$ cat config.mk
export PLATFORM = asap7
export DESIGN_NAME = mic_sample_framer
export DESIGN_NICKNAME = d
export VERILOG_FILES = /design/src/rtl/mic_pkg.sv /design/src/rtl/framer_bank.sv /design/src/rtl/mic_sample_framer.sv
export SDC_FILE = /design/constraint.sdc
export NUM_CORES = 1
export LEC_CHECK = 0
export BUFFER_PORTS_ARGS = -buffer_cell BUFx2_ASAP7_75t_R
export CAP_MARGIN = 15
export CORE_ASPECT_RATIO = 0.75
export CORE_MARGIN = 1
export CORE_UTILIZATION = 25
export CORNER = BC
export CTS_CLUSTER_SIZE = 30
export DETAILED_ROUTE_END_ITERATION = 10
export PLACE_DENSITY = 0.54
export RECOVER_POWER = 100
export REMOVE_ABC_BUFFERS = 1
export SYNTH_ARGS = -nofsm -noshare
export SYNTH_HDL_FRONTEND = slang
export SYNTH_HIERARCHICAL = 1
export SYNTH_MINIMUM_KEEP_SIZE = 0
export SYNTH_SLANG_ARGS = --single-unit
$ cat constraint.sdc
# times in ps, capacitances in fF
create_clock -name clk -period 585 [get_ports clk]
set_clock_uncertainty 10 [all_clocks]
set_input_delay 87.75 -clock clk [delete_from_list [all_inputs] [get_ports clk]]
set_output_delay 87.75 -clock clk [all_outputs]
set_load 0.5 [all_outputs]
$ cat src/rtl/mic_pkg.sv
// mic_pkg: shared sizes and types for mic_sample_framer (FRAMER_DC_REMOVE_EN selects DC removal)
package mic_pkg;
  localparam int N_SAMPLES = 16;
  localparam int SAMPLE_W = 16;
  localparam int OUT_W = 32;
  localparam int LOG2_N = $clog2(N_SAMPLES);
  typedef logic [SAMPLE_W-1:0] sample_t;
  typedef logic [OUT_W-1:0] word_t;
  typedef word_t frame_t [N_SAMPLES];
  typedef logic [LOG2_N-1:0] idx_t;
  typedef enum logic {EMPTY, HELD} state_t;
endpackage

$ cat src/rtl/framer_bank.sv
// framer_bank: one N-entry sample register bank with indexed write and parallel read
module framer_bank
  import mic_pkg::*;
(
  input  logic    clk,
  input  logic    rst_n,
  input  logic    i_we,
  input  idx_t    i_idx,
  input  sample_t i_data,
  output sample_t o_data [N_SAMPLES]
);
  sample_t r_mem [N_SAMPLES];
  // clear on reset so no stale samples survive; write one entry per qualified sample
  always_ff @(posedge clk or negedge rst_n)
    if (!rst_n)
      for (int i = 0; i < N_SAMPLES; i++) r_mem[i] <= '0;
    else if (i_we)
      r_mem[i_idx] <= i_data;
  assign o_data = r_mem;
endmodule

$ cat src/rtl/mic_sample_framer.sv
// mic_sample_framer: ping-pong framer of mic samples with valid/ready hand-off (FRAMER_DC_REMOVE_EN adds DC removal)
module mic_sample_framer
  import mic_pkg::*;
(
  input  logic                clk,
  input  logic                rst_n,
  input  logic                sample_valid,
  input  logic [SAMPLE_W-1:0] mic_stream,
  input  logic                frame_ready,
  input  logic                clear_overrun,
  output logic                frame_valid,
  output frame_t              frame_samples,
  output logic [7:0]          frame_count,
  output logic                overrun
);
  state_t     r_state;
  state_t     w_state_nx;
  idx_t       r_idx;
  logic       r_bank_sel;
  logic       r_overrun;
  logic [7:0] r_count;
  logic       w_done;
  logic       w_swap;
  logic       w_drop;
  sample_t    w_bank0 [N_SAMPLES];
  sample_t    w_bank1 [N_SAMPLES];
  sample_t    w_rd [N_SAMPLES];

  assign w_done = sample_valid && (r_idx == idx_t'(N_SAMPLES - 1));

  // read-bank state: a completed frame is taken only if the read bank is empty or being emptied now
  always_comb begin
    w_state_nx = r_state;
    w_swap = 1'b0;
    w_drop = 1'b0;
    if (w_done && r_state == HELD && !frame_ready)
      w_drop = 1'b1;
    else if (w_done) begin
      w_swap = 1'b1;
      w_state_nx = HELD;
    end else if (r_state == HELD && frame_ready)
      w_state_nx = EMPTY;
  end

  // fill index, bank select, hand-off count and sticky overrun (a new drop beats a clear)
  always_ff @(posedge clk or negedge rst_n)
    if (!rst_n) begin
      r_state <= EMPTY;
      r_idx <= '0;
      r_bank_sel <= 1'b0;
      r_count <= '0;
      r_overrun <= 1'b0;
    end else begin
      r_state <= w_state_nx;
      r_idx <= sample_valid ? r_idx + idx_t'(1) : r_idx;
      r_bank_sel <= r_bank_sel ^ w_swap;
      r_count <= r_count + {7'd0, w_swap};
      r_overrun <= w_drop | (r_overrun & ~clear_overrun);
    end

  framer_bank u_bank0 (
    .clk    (clk),
    .rst_n  (rst_n),
    .i_we   (sample_valid && !r_bank_sel),
    .i_idx  (r_idx),
    .i_data (mic_stream),
    .o_data (w_bank0)
  );

  framer_bank u_bank1 (
    .clk    (clk),
    .rst_n  (rst_n),
    .i_we   (sample_valid && r_bank_sel),
    .i_idx  (r_idx),
    .i_data (mic_stream),
    .o_data (w_bank1)
  );

  // the read bank is always the one not being filled
  always_comb
    for (int i = 0; i < N_SAMPLES; i++) w_rd[i] = r_bank_sel ? w_bank0[i] : w_bank1[i];

`ifdef FRAMER_DC_REMOVE_EN
  localparam int SUM_W = SAMPLE_W + LOG2_N;
  logic [SUM_W-1:0] r_sum;
  logic [SUM_W-1:0] w_sum_nx;
  sample_t          r_mean;

  assign w_sum_nx = r_sum + SUM_W'(mic_stream);

  // running frame sum; its floor mean is latched only when the frame is actually handed off
  always_ff @(posedge clk or negedge rst_n)
    if (!rst_n) begin
      r_sum <= '0;
      r_mean <= '0;
    end else if (sample_valid) begin
      r_sum <= w_done ? '0 : w_sum_nx;
      if (w_swap) r_mean <= sample_t'(w_sum_nx >> LOG2_N);
    end

  // mean-removed samples, wrapping naturally into two's complement
  always_comb
    for (int i = 0; i < N_SAMPLES; i++) frame_samples[i] = word_t'(w_rd[i]) - word_t'(r_mean);
`else
  // raw samples zero-extended to the output word
  always_comb
    for (int i = 0; i < N_SAMPLES; i++) frame_samples[i] = word_t'(w_rd[i]);
`endif

  assign frame_valid = (r_state == HELD);
  assign frame_count = r_count;
  assign overrun = r_overrun;
endmodule
Word-level counts from Yosys, hierarchy flattened:

Index checks and enable logic that the tools add are counted.

* muxes and demuxes: 25
* reduce and logical (&&, ||, !) cells: 11
* order comparisons: 2
* bitwise gates (word level): 6
* eq/ne operators: 1
* $add $sub $neg: 2

Operators with widths (count)
* $bwmux 256: 2
* $mux 16: 17
* $demux 16 s4: 1
* $add 8x1->8: 1
* $logic_and 1x1->1: 7
* $ge 5x5->1 const B: 1
* $lt 5x1->1 const B: 1
* $mux 1: 5
* $not 4->5: 1
* $add 4x1->4 const B: 1
* $eq 4x4->1 const B: 1
* $logic_not 1->1: 2
* $not 1->1: 2
* $reduce_and 2->1: 1
* $reduce_bool 2->1: 1
* $and 1x1->1: 1
* $or 1x1->1: 1
* $xor 1x1->1: 1

* input bits: 21
* word-level logic and storage cells: 84
* flip-flop bits (word level): 527

Longest topological paths before layout:

Gate-level depths: netlist of the first run.

* word-level depth: 6
* mapped depth: 10

Hierarchy:

The synthesis of the first run kept the hierarchy.

By module, submodules not included
* framer_bank: instances 2, area an instance 166.110 um2, cells an instance 1123, seq. area each 97.044 um2
* mic_sample_framer: instances 1, area an instance 78.032 um2, cells an instance 892, seq. area each 5.686 um2

Worst setup path after synthesis of the first run:

OpenSTA, ideal clock, no wires.

* kind: register to register
* from: register r_bank_sel
* to: register u_bank1.r_mem, in the netlist u_bank1/o_data[161]
* period minus slack after synthesis: 272.9 ps
* setup slack: 312.1 ps
* stages on the path, launching flop included: 11
* required time: 560.3 ps
* arrival: 248.3 ps
* setup time: 14.7 ps
* path through: DFFASRHQNx1 INVx1 BUFx2 BUFx2 AND2x2 INVx3 OR5x1 BUFx3 BUFx6f NAND2x1 OA21x2

* cells in the longest elaborated chain, start to end: 1

Ends and longest elaborated chain
* from (decl): line mic_sample_framer.sv:19 `logic r_bank_sel;`
* from (signal assigned): line mic_sample_framer.sv:56 `r_bank_sel <= r_bank_sel ^ w_swap;`
* $logic_and 1x1->1: line mic_sample_framer.sv:73 `.i_we (sample_valid && r_bank_sel),`
* to (signal, indexed assignment): line framer_bank.sv:18 `r_mem[i_idx] <= i_data;`
* to (decl): line framer_bank.sv:12 `sample_t r_mem [N_SAMPLES];`

No other way between the ends.
A chain may end at the register's enable or synchronous reset.

==> run metrics, run 1 <==
critical path peak fanout roughly 100; Lkg Pwr approximately 220 nW; die outline height 37.1 um; slew margin rel. -4.44%; CP max stage cell BUFx2; Worst Tran Pin Value 334 ps; final worst-path cycle share 81.7%; Reg2Reg Setup Slack 194 ps; drt drc 0; largest net degree at the start of global routing 162; layout cell share with drive strength beyond 1 25.1%; commonest non-fill, non-tap cell in the layout INVx1; htree depth 1; Post-CTS Resized 0; Power Dens Cells 16700 mW/mm^2; post-synthesis cell count 3138; dominant synthesized flop cell DFFASRHQNx1; Post-Syn Area 410 sq um; Synth top area share 48.7%; RePlAce Congestion 0.527; Hold Vio Cnt, Final 0; TNS Setup 0 ps; placed insts 4089; Routed WL about 11000 um; Antenna Nets Post-Route 0; Final Non-Filler Cells 4141; critical path cell sequence INVx3 -> BUFx2 -> AO21x1 -> BUFx2; starting density of the core 25.2%; cts hold-fix bufs 0; CP Launch Type flip-flop; commonest non-fill, non-tap cells in the layout INVx1, DFFASRHQNx1, TIEHIx1, AO21x1, NAND2x1; max_cap viols 0; final instance area 453 sq um; WS Path Type reg -> out; row count approximately 130; clock-pin slew on the worst setup and hold paths 14 ps; diode count 0; RSZ-0062 raised after global routing no; number of global-route vias before repair ~24000; hpwl dp 6490 um; Tot GR Track Use roughly 6.8%; Pwr Total 7.56 mW; Overflow after GRT 0; # nets final around 3800; most used cell, CP BUFx2; global-route wire length before repair 15300 um; worst hold path type in -> reg; Die Area 0.00181 sq mm; WL/cell 2.57 um; drt first pass iters 3; syn avg cell area 0.131 sq um; Placed Area 439 sq um; minimum clock period after layout ~480 ps; CP peak stage delay 118 ps; failing checks max-slew violations; clk root buf BUFx16f; Synth area leaders DFFASRHQNx1, AO21x1, OA21x2, NAND2x1, BUFx2; CTS tree built; Seq cells post-synth between 500 and 600; Crit. End Element output pin; fmax 2.09 GHz; sequential fraction of the synthesis area 48.7%; Peak VDD IR 4.23 mV; Clock Latency Late Sink between 70 and 80 ps; CP arrival approximately 380 ps; via count 27600; Post CTS Setup Buffer Count 0; crit path buf inv count 3; number of port buffers around 290; clk sink count 527; max-slew violations 14; num ports 543; status finished, violations left; Core Region about 0.0016 sq mm; Synth async-reset ratio 100%; Clock Tree Buf Depth 3; Crit path required time 487 ps; post-synth top area cell DFFASRHQNx1; yosys warns 34; post-synthesis cell type count 30; Setup violations, final 0; area grow syn2layout 10.4%; cts bufs inserted 30; Starting DRT DRC Count 559; Avg Vias per Cell 6.65; Die Wd 48.8 um; CP delay by family, top buffers and inverters
-- where the power goes --
part	internal (mW)	switching [mW]
combinational	2.08	1.45
sequential	2.29	0.451
clock	0.764	0.524
-- path summary, 6_finish.rpt --
kind / startpoint / to / depth (start not counted)
min in group asynchronous: rst_n / u_bank0/o_data[176] / 1
max in group asynchronous: rst_n / u_bank0/o_data[106] / 3
worst min register to register: frame_count[7] / frame_count[7] / 2
worst max register to register: r_bank_sel / u_bank0/o_data[90] / 6
worst max-delay path: r_bank_sel / frame_samples[106] / 4
worst min-delay path: clear_overrun / overrun / 3
-- Yosys cell counts (5+ instances only) --
cell	number
XNOR2x1	5
BUFx6f	46
NOR2x1	194
DFFASRHQNx1	527
OR3x1	9
XNOR2x2	6
INVx1	534
OR4x2	8
BUFx3	45
AND2x2	260
OA21x2	320
AND3x4	8
NAND2x1	320
BUFx4f	8
OR5x1	11
AO21x1	450
BUFx2	360
-- cell families (layout without fill, tap and decap cells) --
logic type / Yosys count / count (layout) / share of synthesized area, %
flops: 527 / 527 / 48.7
simple gates: 826 / 826 / 18.2
xor+xnor: 11 / 11 / 0.448
other cells: 4 / 783 / 0.0426
buf+inv: 998 / 899 / 15.0
compound gates: 772 / 772 / 17.6
-- metrics by stage --
stage / setup slack, ps / hold WS, ps / utilization (%)
2_1_floorplan: -1082 / 30.9 / -
3_3_place_gp: 210 / 32.0 / 27.0
3_5_place_dp: 213 / 32.5 / 27.0
4_1_cts: 138 / 7.28 / 28.0
5_1_grt: 88.5 / 19.3 / 27.8
6_report: 107 / 24.7 / 27.8
-- layout make-up --
| class | instances | area [sq um] |
|---|---|---|
| flip-flops and latches | 527 | 200 |
| tie cells | 783 | 34.2 |
| clock inverters | 10 | 1.39 |
| clock buffers | 42 | 14.7 |
| inverters | 539 | 23.6 |
| repair buffers | 308 | 22.6 |
| multi-input cells | 1609 | 147 |
| fillers | 7475 | 1170 |
| well taps | 323 | 9.42 |
-- per-layer routing --
layer | vias to the layer above | track usage [%] | wire length (um) | part of all wire [%]
M7 | - | 0 | 0 | 0
M6 | 0 | 0 | 0 | 0
M5 | 0 | 1.33 | 382 | 3.6
M4 | 444 | 1.58 | 706 | 6.6
M3 | 1479 | 13.2 | 4920 | 46
M2 | 15800 | 17.1 | 4630 | 43
M1 | 9812 | - | - | -
-- tightest hold or removal path: stages --
cell and delay (ps):
BUFx2 10, INVx1 4, AO32x1 13
-- sequential cells by signal, summed over array words and instances, names as in the netlist --
name and cells:
u_bank0/o_data 256, u_bank1/o_data 256, frame_count 8, r_idx 4, frame_valid 1, overrun 1, r_bank_sel 1
(Power assumes the default switching activity.)
==> inputs of run 2 (changes only) <==
Clock period 585 ps to 500 ps, I/O delays scaled along.
==> run metrics, run 2 (synthesis results as in run 1) <==
commonest non-fill, non-tap cells in the layout INVx1, DFFASRHQNx1, TIEHIx1, AO21x1 (was INVx1, DFFASRHQNx1, TIEHIx1, AO21x1, NAND2x1); failing checks max-capacitance violations, max-slew violations (was max-slew violations); clk root buf BUFx16f (unchanged); area grow syn2layout 10.6% (was 10.4%); cts bufs inserted 29 (was 30); Worst Tran Pin Value 577 ps (was 334 ps); die outline height 37.1 um (unchanged); CP delay by family, top buffers and inverters (unchanged); Final WS setup 42.9 ps (was 107 ps); Routed WL 10700 um (was 10600 um); WS Path Type reg -> out (unchanged); via count 27600 (about the same); Crit path required time 415 ps (was 487 ps); RSZ-0062 raised after global routing no (unchanged); crit path buf inv count 4 (was 3); number of global-route vias before repair 24000 (was 24300); status finished, violations left (unchanged); Power Dens Cells 19500 mW/mm^2 (was 16700 mW/mm^2); layout cell share with drive strength beyond 1 25.4% (was 25.1%); drt first pass iters 4 (was 3); max_cap viols 1 (was 0); Setup WS pre-CTS 153 ps (was 213 ps); hold path start sample_valid (was clear_overrun); Peak VDD IR 5.10 mV (was 4.23 mV); Clock Latency Late Sink 71 ps (was 73 ps); Die Wd 48.8 um (unchanged); Lkg Pwr 225 nW (was 224 nW); # nets final 3825 (was 3819); hpwl dp 6570 um (was 6490 um); Die Area 0.00181 sq mm (unchanged); CP peak stage delay 58 ps (was 118 ps); Starting DRT DRC Count 578 (was 559); num ports 543 (unchanged); slew margin rel. -80.4% (was -4.44%); final worst-path cycle share 91.4%; htree depth 1 (unchanged); CTS tree built (unchanged); Setup violations, final 0 (unchanged); Post-CTS Resized 0 (unchanged); Fill cells 7523 (was 7475); Crit. End Element output pin (unchanged); minimum clock period after layout 457 ps; Antenna Nets Post-Route 0 (unchanged); critical path peak fanout 75 (was 98); hold slack 17.6 ps (was 24.7 ps); Crit. Startpoint r_bank_sel (unchanged); number of port buffers 286 (unchanged); largest net degree at the start of global routing 133 (was 162); Tot GR Track Use 6.81% (was 6.79%); drt drc 0 (unchanged); starting density of the core 25.2% (unchanged); commonest non-fill, non-tap cell in the layout INVx1 (unchanged); CP max stage cell DFFASRHQNx1 (was BUFx2); global-route wire length before repair 15300 um (about the same); worst hold path type in -> reg (unchanged); max-slew violations 133 (was 14); Post CTS Setup Buffer Count 0 (unchanged); CP arrival 372 ps (was 380 ps); Overflow after GRT 0 (unchanged); diode count 0 (unchanged); row count 129 (unchanged); Hold Vio Cnt, Final 0 (unchanged); RePlAce Congestion 0.532 (was 0.527); WL/cell 2.58 um (was 2.57 um); Core Region 0.00163 sq mm (unchanged); Clock Tree Buf Depth 3 (unchanged); Pwr Total 8.85 mW (was 7.56 mW); CP Launch Type flip-flop (unchanged); Reg2Reg Setup Slack 126 ps (was 194 ps); fmax 2.19 GHz; clock-pin slew on the worst setup and hold paths 15 ps (was 14 ps); clk sink count 527 (unchanged); Avg Vias per Cell 6.65 (about the same); FF-to-FF Start r_idx[2] (was r_bank_sel); critical path cell sequence INVx3 -> BUFx6f -> BUFx3 -> AO21x1 -> BUFx2 (was INVx3 -> BUFx2 -> AO21x1 -> BUFx2)
## run 2: worst paths after layout
kind	to	cells past startpoint
min in group asynchronous	u_bank0/o_data[252]	2
worst max-delay path	frame_samples[175]	5
worst min register to register	frame_count[7]	2
worst max register to register	u_bank0/o_data[158]	5
max in group asynchronous	u_bank1/o_data[135]	3
worst min-delay path	r_idx[0]	2
## run 2: worst register-to-register path: cells and delay by family (launching register included)
family | cells | stage delay, ps
compound gates | 1 | 20
simple gates | 2 | 172
flops | 1 | 49
buf+inv | 2 | 105
## run 2: stage by stage
stage,util [%],TNS (ps),cells,instance area [sq um]
3_5_place_dp,27.0,0,4093,440
4_1_cts,28.0,0,4148,456
2_1_floorplan,-,-603002,3458,407
3_3_place_gp,27.0,0,4093,440
6_report,27.9,0,4149,454
5_1_grt,27.9,0,4149,454
## run 2: report_power, final
part           total [mW]  internal, mW  switching, mW
Combinational        4.14          2.43           1.71
Clock                1.49         0.889          0.606
Sequential           3.21          2.68          0.534
## run 2: area by class of cell
cell class | count | area (sq um) | share of cell area, %
Clock buffer | 44 | 14.7 | 3.25
Clock inverter | 9 | 1.52 | 0.334
Inverter | 539 | 23.7 | 5.22
Multi-Input combinational cell | 1609 | 147 | 32.4
Sequential cell | 527 | 200 | 44.0
Tap cell | 323 | 9.42 | 2.08
Tie cell | 783 | 34.2 | 7.55
Timing Repair Buffer | 315 | 23.1 | 5.10
## run 2: repair_timing
| action | 4_1_cts | 5_1_grt |
|---|---|---|
| endpoints found under the hold margin | 34 | 0 |
| hold buffers | 2 | 0 |
| endpoints found under the setup margin | 0 | 0 |
## run 2: metal layers
metal / track usage (%) / part of all wire, % / vias up / wire, um
M1: - / - / 9828 / -
M2: 17.3 / 43 / 15800 / 4630
M3: 13.3 / 47 / 1530 / 4980
M4: 1.29 / 6.4 / 453 / 682
M5: 1.42 / 3.8 / 2 / 407
M6: 0 / 0 / 0 / 0
M7: 0 / 0 / - / 0
==> inputs of run 3 (changes only) <==
==> constraint.sdc (replaced) <==
# times in ps, capacitances in fF
create_clock -name clk -period 500 [get_ports clk]
set_clock_uncertainty 10 [all_clocks]
set_input_delay 50 -clock clk [delete_from_list [all_inputs] [get_ports clk]]
set_output_delay 50 -clock clk [all_outputs]
set_load 0.5 [all_outputs]
==> run metrics, run 3 (synthesis results as in run 1) <==
status finished, violations left (unchanged); CP arrival 356 ps (was 372 ps); area grow syn2layout 10.6% (about the same); Power Dens Cells 19400 mW/mm^2 (was 19500 mW/mm^2); final instance area 454 sq um (about the same); num ports 543 (unchanged); Routed WL 10700 um (about the same); max-slew violations 32 (was 133); commonest non-fill, non-tap cell in the layout INVx1 (unchanged); Crit. Startpoint r_bank_sel (unchanged); fmax 2.41 GHz (was 2.19 GHz); Clock Tree Buf Depth 3 (unchanged); Crit path required time 440 ps (was 415 ps); minimum clock period after layout 416 ps (was 457 ps); slew margin rel. -6.79% (was -80.4%); Hold Vio Cnt, Final 0 (unchanged); Lkg Pwr 224 nW (was 225 nW); Antenna Nets Post-Route 0 (unchanged); Placed Area 440 sq um (about the same); starting density of the core 25.2% (unchanged); worst hold path type in -> reg (unchanged); RePlAce Congestion 0.530 (was 0.532); diode count 0 (unchanged); WS Path Type reg -> out (unchanged); CTS tree built (unchanged); CP max stage cell BUFx2 (was DFFASRHQNx1); wire length on M4 753 um (was 682 um); hold path start frame_ready (was sample_valid); clk sink count 527 (unchanged); cts bufs inserted 29 (unchanged); hold slack 12.2 ps (was 17.6 ps); Setup WS pre-CTS 151 ps (was 153 ps); die outline height 37.1 um (unchanged); CP peak stage delay 68 ps (was 58 ps); Setup violations, final 0 (unchanged); Peak VDD IR 4.96 mV (was 5.10 mV); clk root buf BUFx16f (unchanged); number of port buffers 286 (unchanged); global-route wire length before repair 15200 um (was 15300 um); via count 27600 (about the same); htree depth 1 (unchanged); Overflow after GRT 0 (unchanged); routed length on M3 4910 um (was 4980 um); drt first pass iters 3 (was 4); final worst-path cycle share 83.2% (was 91.4%); WL M2 4610 um (was 4630 um); row count 129 (unchanged); RSZ-0062 raised after global routing no (unchanged); CP delay by family, top buffers and inverters (unchanged); Crit. End Element output pin (unchanged); # nets final 3836 (was 3825); commonest non-fill, non-tap cells in the layout INVx1, DFFASRHQNx1, TIEHIx1, AO21x1, BUFx2 (was INVx1, DFFASRHQNx1, TIEHIx1, AO21x1); Tot GR Track Use 6.79% (was 6.81%); failing checks max-slew violations (was max-capacitance violations, max-slew violations); WL/cell 2.56 um (was 2.58 um); most used cell, CP BUFx2; Clock Latency Late Sink 70 ps (was 71 ps); utilization after layout 27.9% (about the same); number of global-route vias before repair 23900 (was 24000); largest net degree at the start of global routing 122 (was 133); critical path cell sequence INVx3 -> BUFx2 -> AO21x1 -> BUFx2 (was INVx3 -> BUFx6f -> BUFx3 -> AO21x1 -> BUFx2); Post CTS Setup Buffer Count 0 (unchanged); Starting DRT DRC Count 540 (was 578); drt drc 0 (unchanged); Avg Vias per Cell 6.64 (was 6.65); Die Wd 48.8 um (unchanged); Post-CTS Resized 0 (unchanged); Pwr Total 8.79 mW (was 8.85 mW); Core Region 0.00163 sq mm (unchanged); critical path peak fanout 72 (was 75); hpwl dp 6550 um (was 6570 um); Final WS setup 84.2 ps (was 42.9 ps); layout cell share with drive strength beyond 1 25.5% (was 25.4%); max_cap viols 0 (was 1); CP Launch Type flip-flop (unchanged); Worst Tran Pin Value 342 ps (was 577 ps); Fill cells 7483 (was 7523); FF-to-FF Start r_bank_sel (was r_idx[2]); clock-pin slew on the worst setup and hold paths 17 ps (was 15 ps); Die Area 0.00181 sq mm (unchanged); crit path buf inv count 3 (was 4)
-- run 3: worst paths after layout --
| kind | to | slack (ps) | depth (start not counted) |
|---|---|---|---|
| max reg2reg | u_bank0/o_data[84] | 113 | 6 |
| min reg2reg | frame_count[7] | 32 | 2 |
| max | frame_samples[417] | 84 | 4 |
| max in group asynchronous | u_bank1/o_data[146] | 274 | 5 |
| min | frame_valid | 12 | 4 |
| min in group asynchronous | u_bank1/o_data[168] | 28 | 4 |
-- run 3: metrics by stage --
step / instances / setup TNS (ps)
5_1_grt: 4160 / 0
3_5_place_dp: 4096 / 0
3_3_place_gp: 4096 / 0
6_report: 4160 / 0
2_1_floorplan: 3458 / -596602
4_1_cts: 4160 / 0
-- run 3: tightest hold or removal path, stage by stage --
cell and delay (ps):
BUFx2 12, BUFx2 13, NOR2x1 13, AO21x1 16
-- run 3: layer usage --
layer	part of all wire, %	vias to the layer above	global-route usage, %
M1	-	9849	-
M2	43	15800	17.2
M3	46	1530	13.1
M4	7.1	446	1.56
M5	3.6	0	1.38
M6	0	0	0
M7	0	-	0
-- run 3: what timing repair did --
action / 4_1_cts / 5_1_grt
hold buffers: 11 / 0
setup endpoints to repair: 0 / 0
endpoints found under the hold margin: 84 / 0
-- run 3: cell type report --
| class | instances | area, sq um | share of cell area [%] |
|---|---|---|---|
| Clock buffer | 39 | 13.8 | 3.05 |
| Clock inverter | 14 | 1.63 | 0.360 |
| Inverter | 539 | 23.6 | 5.21 |
| Multi-Input combinational cell | 1609 | 147 | 32.4 |
| Sequential cell | 527 | 200 | 44.0 |
| Tap cell | 323 | 9.42 | 2.08 |
| Tie cell | 783 | 34.2 | 7.55 |
| Timing Repair Buffer | 326 | 23.9 | 5.27 |
-- run 3: where the power goes --
group          switching [mW]  internal [mW]  total, mW
Sequential              0.528           2.68       3.20
Combinational            1.71           2.42       4.13
Clock                   0.610          0.845       1.45
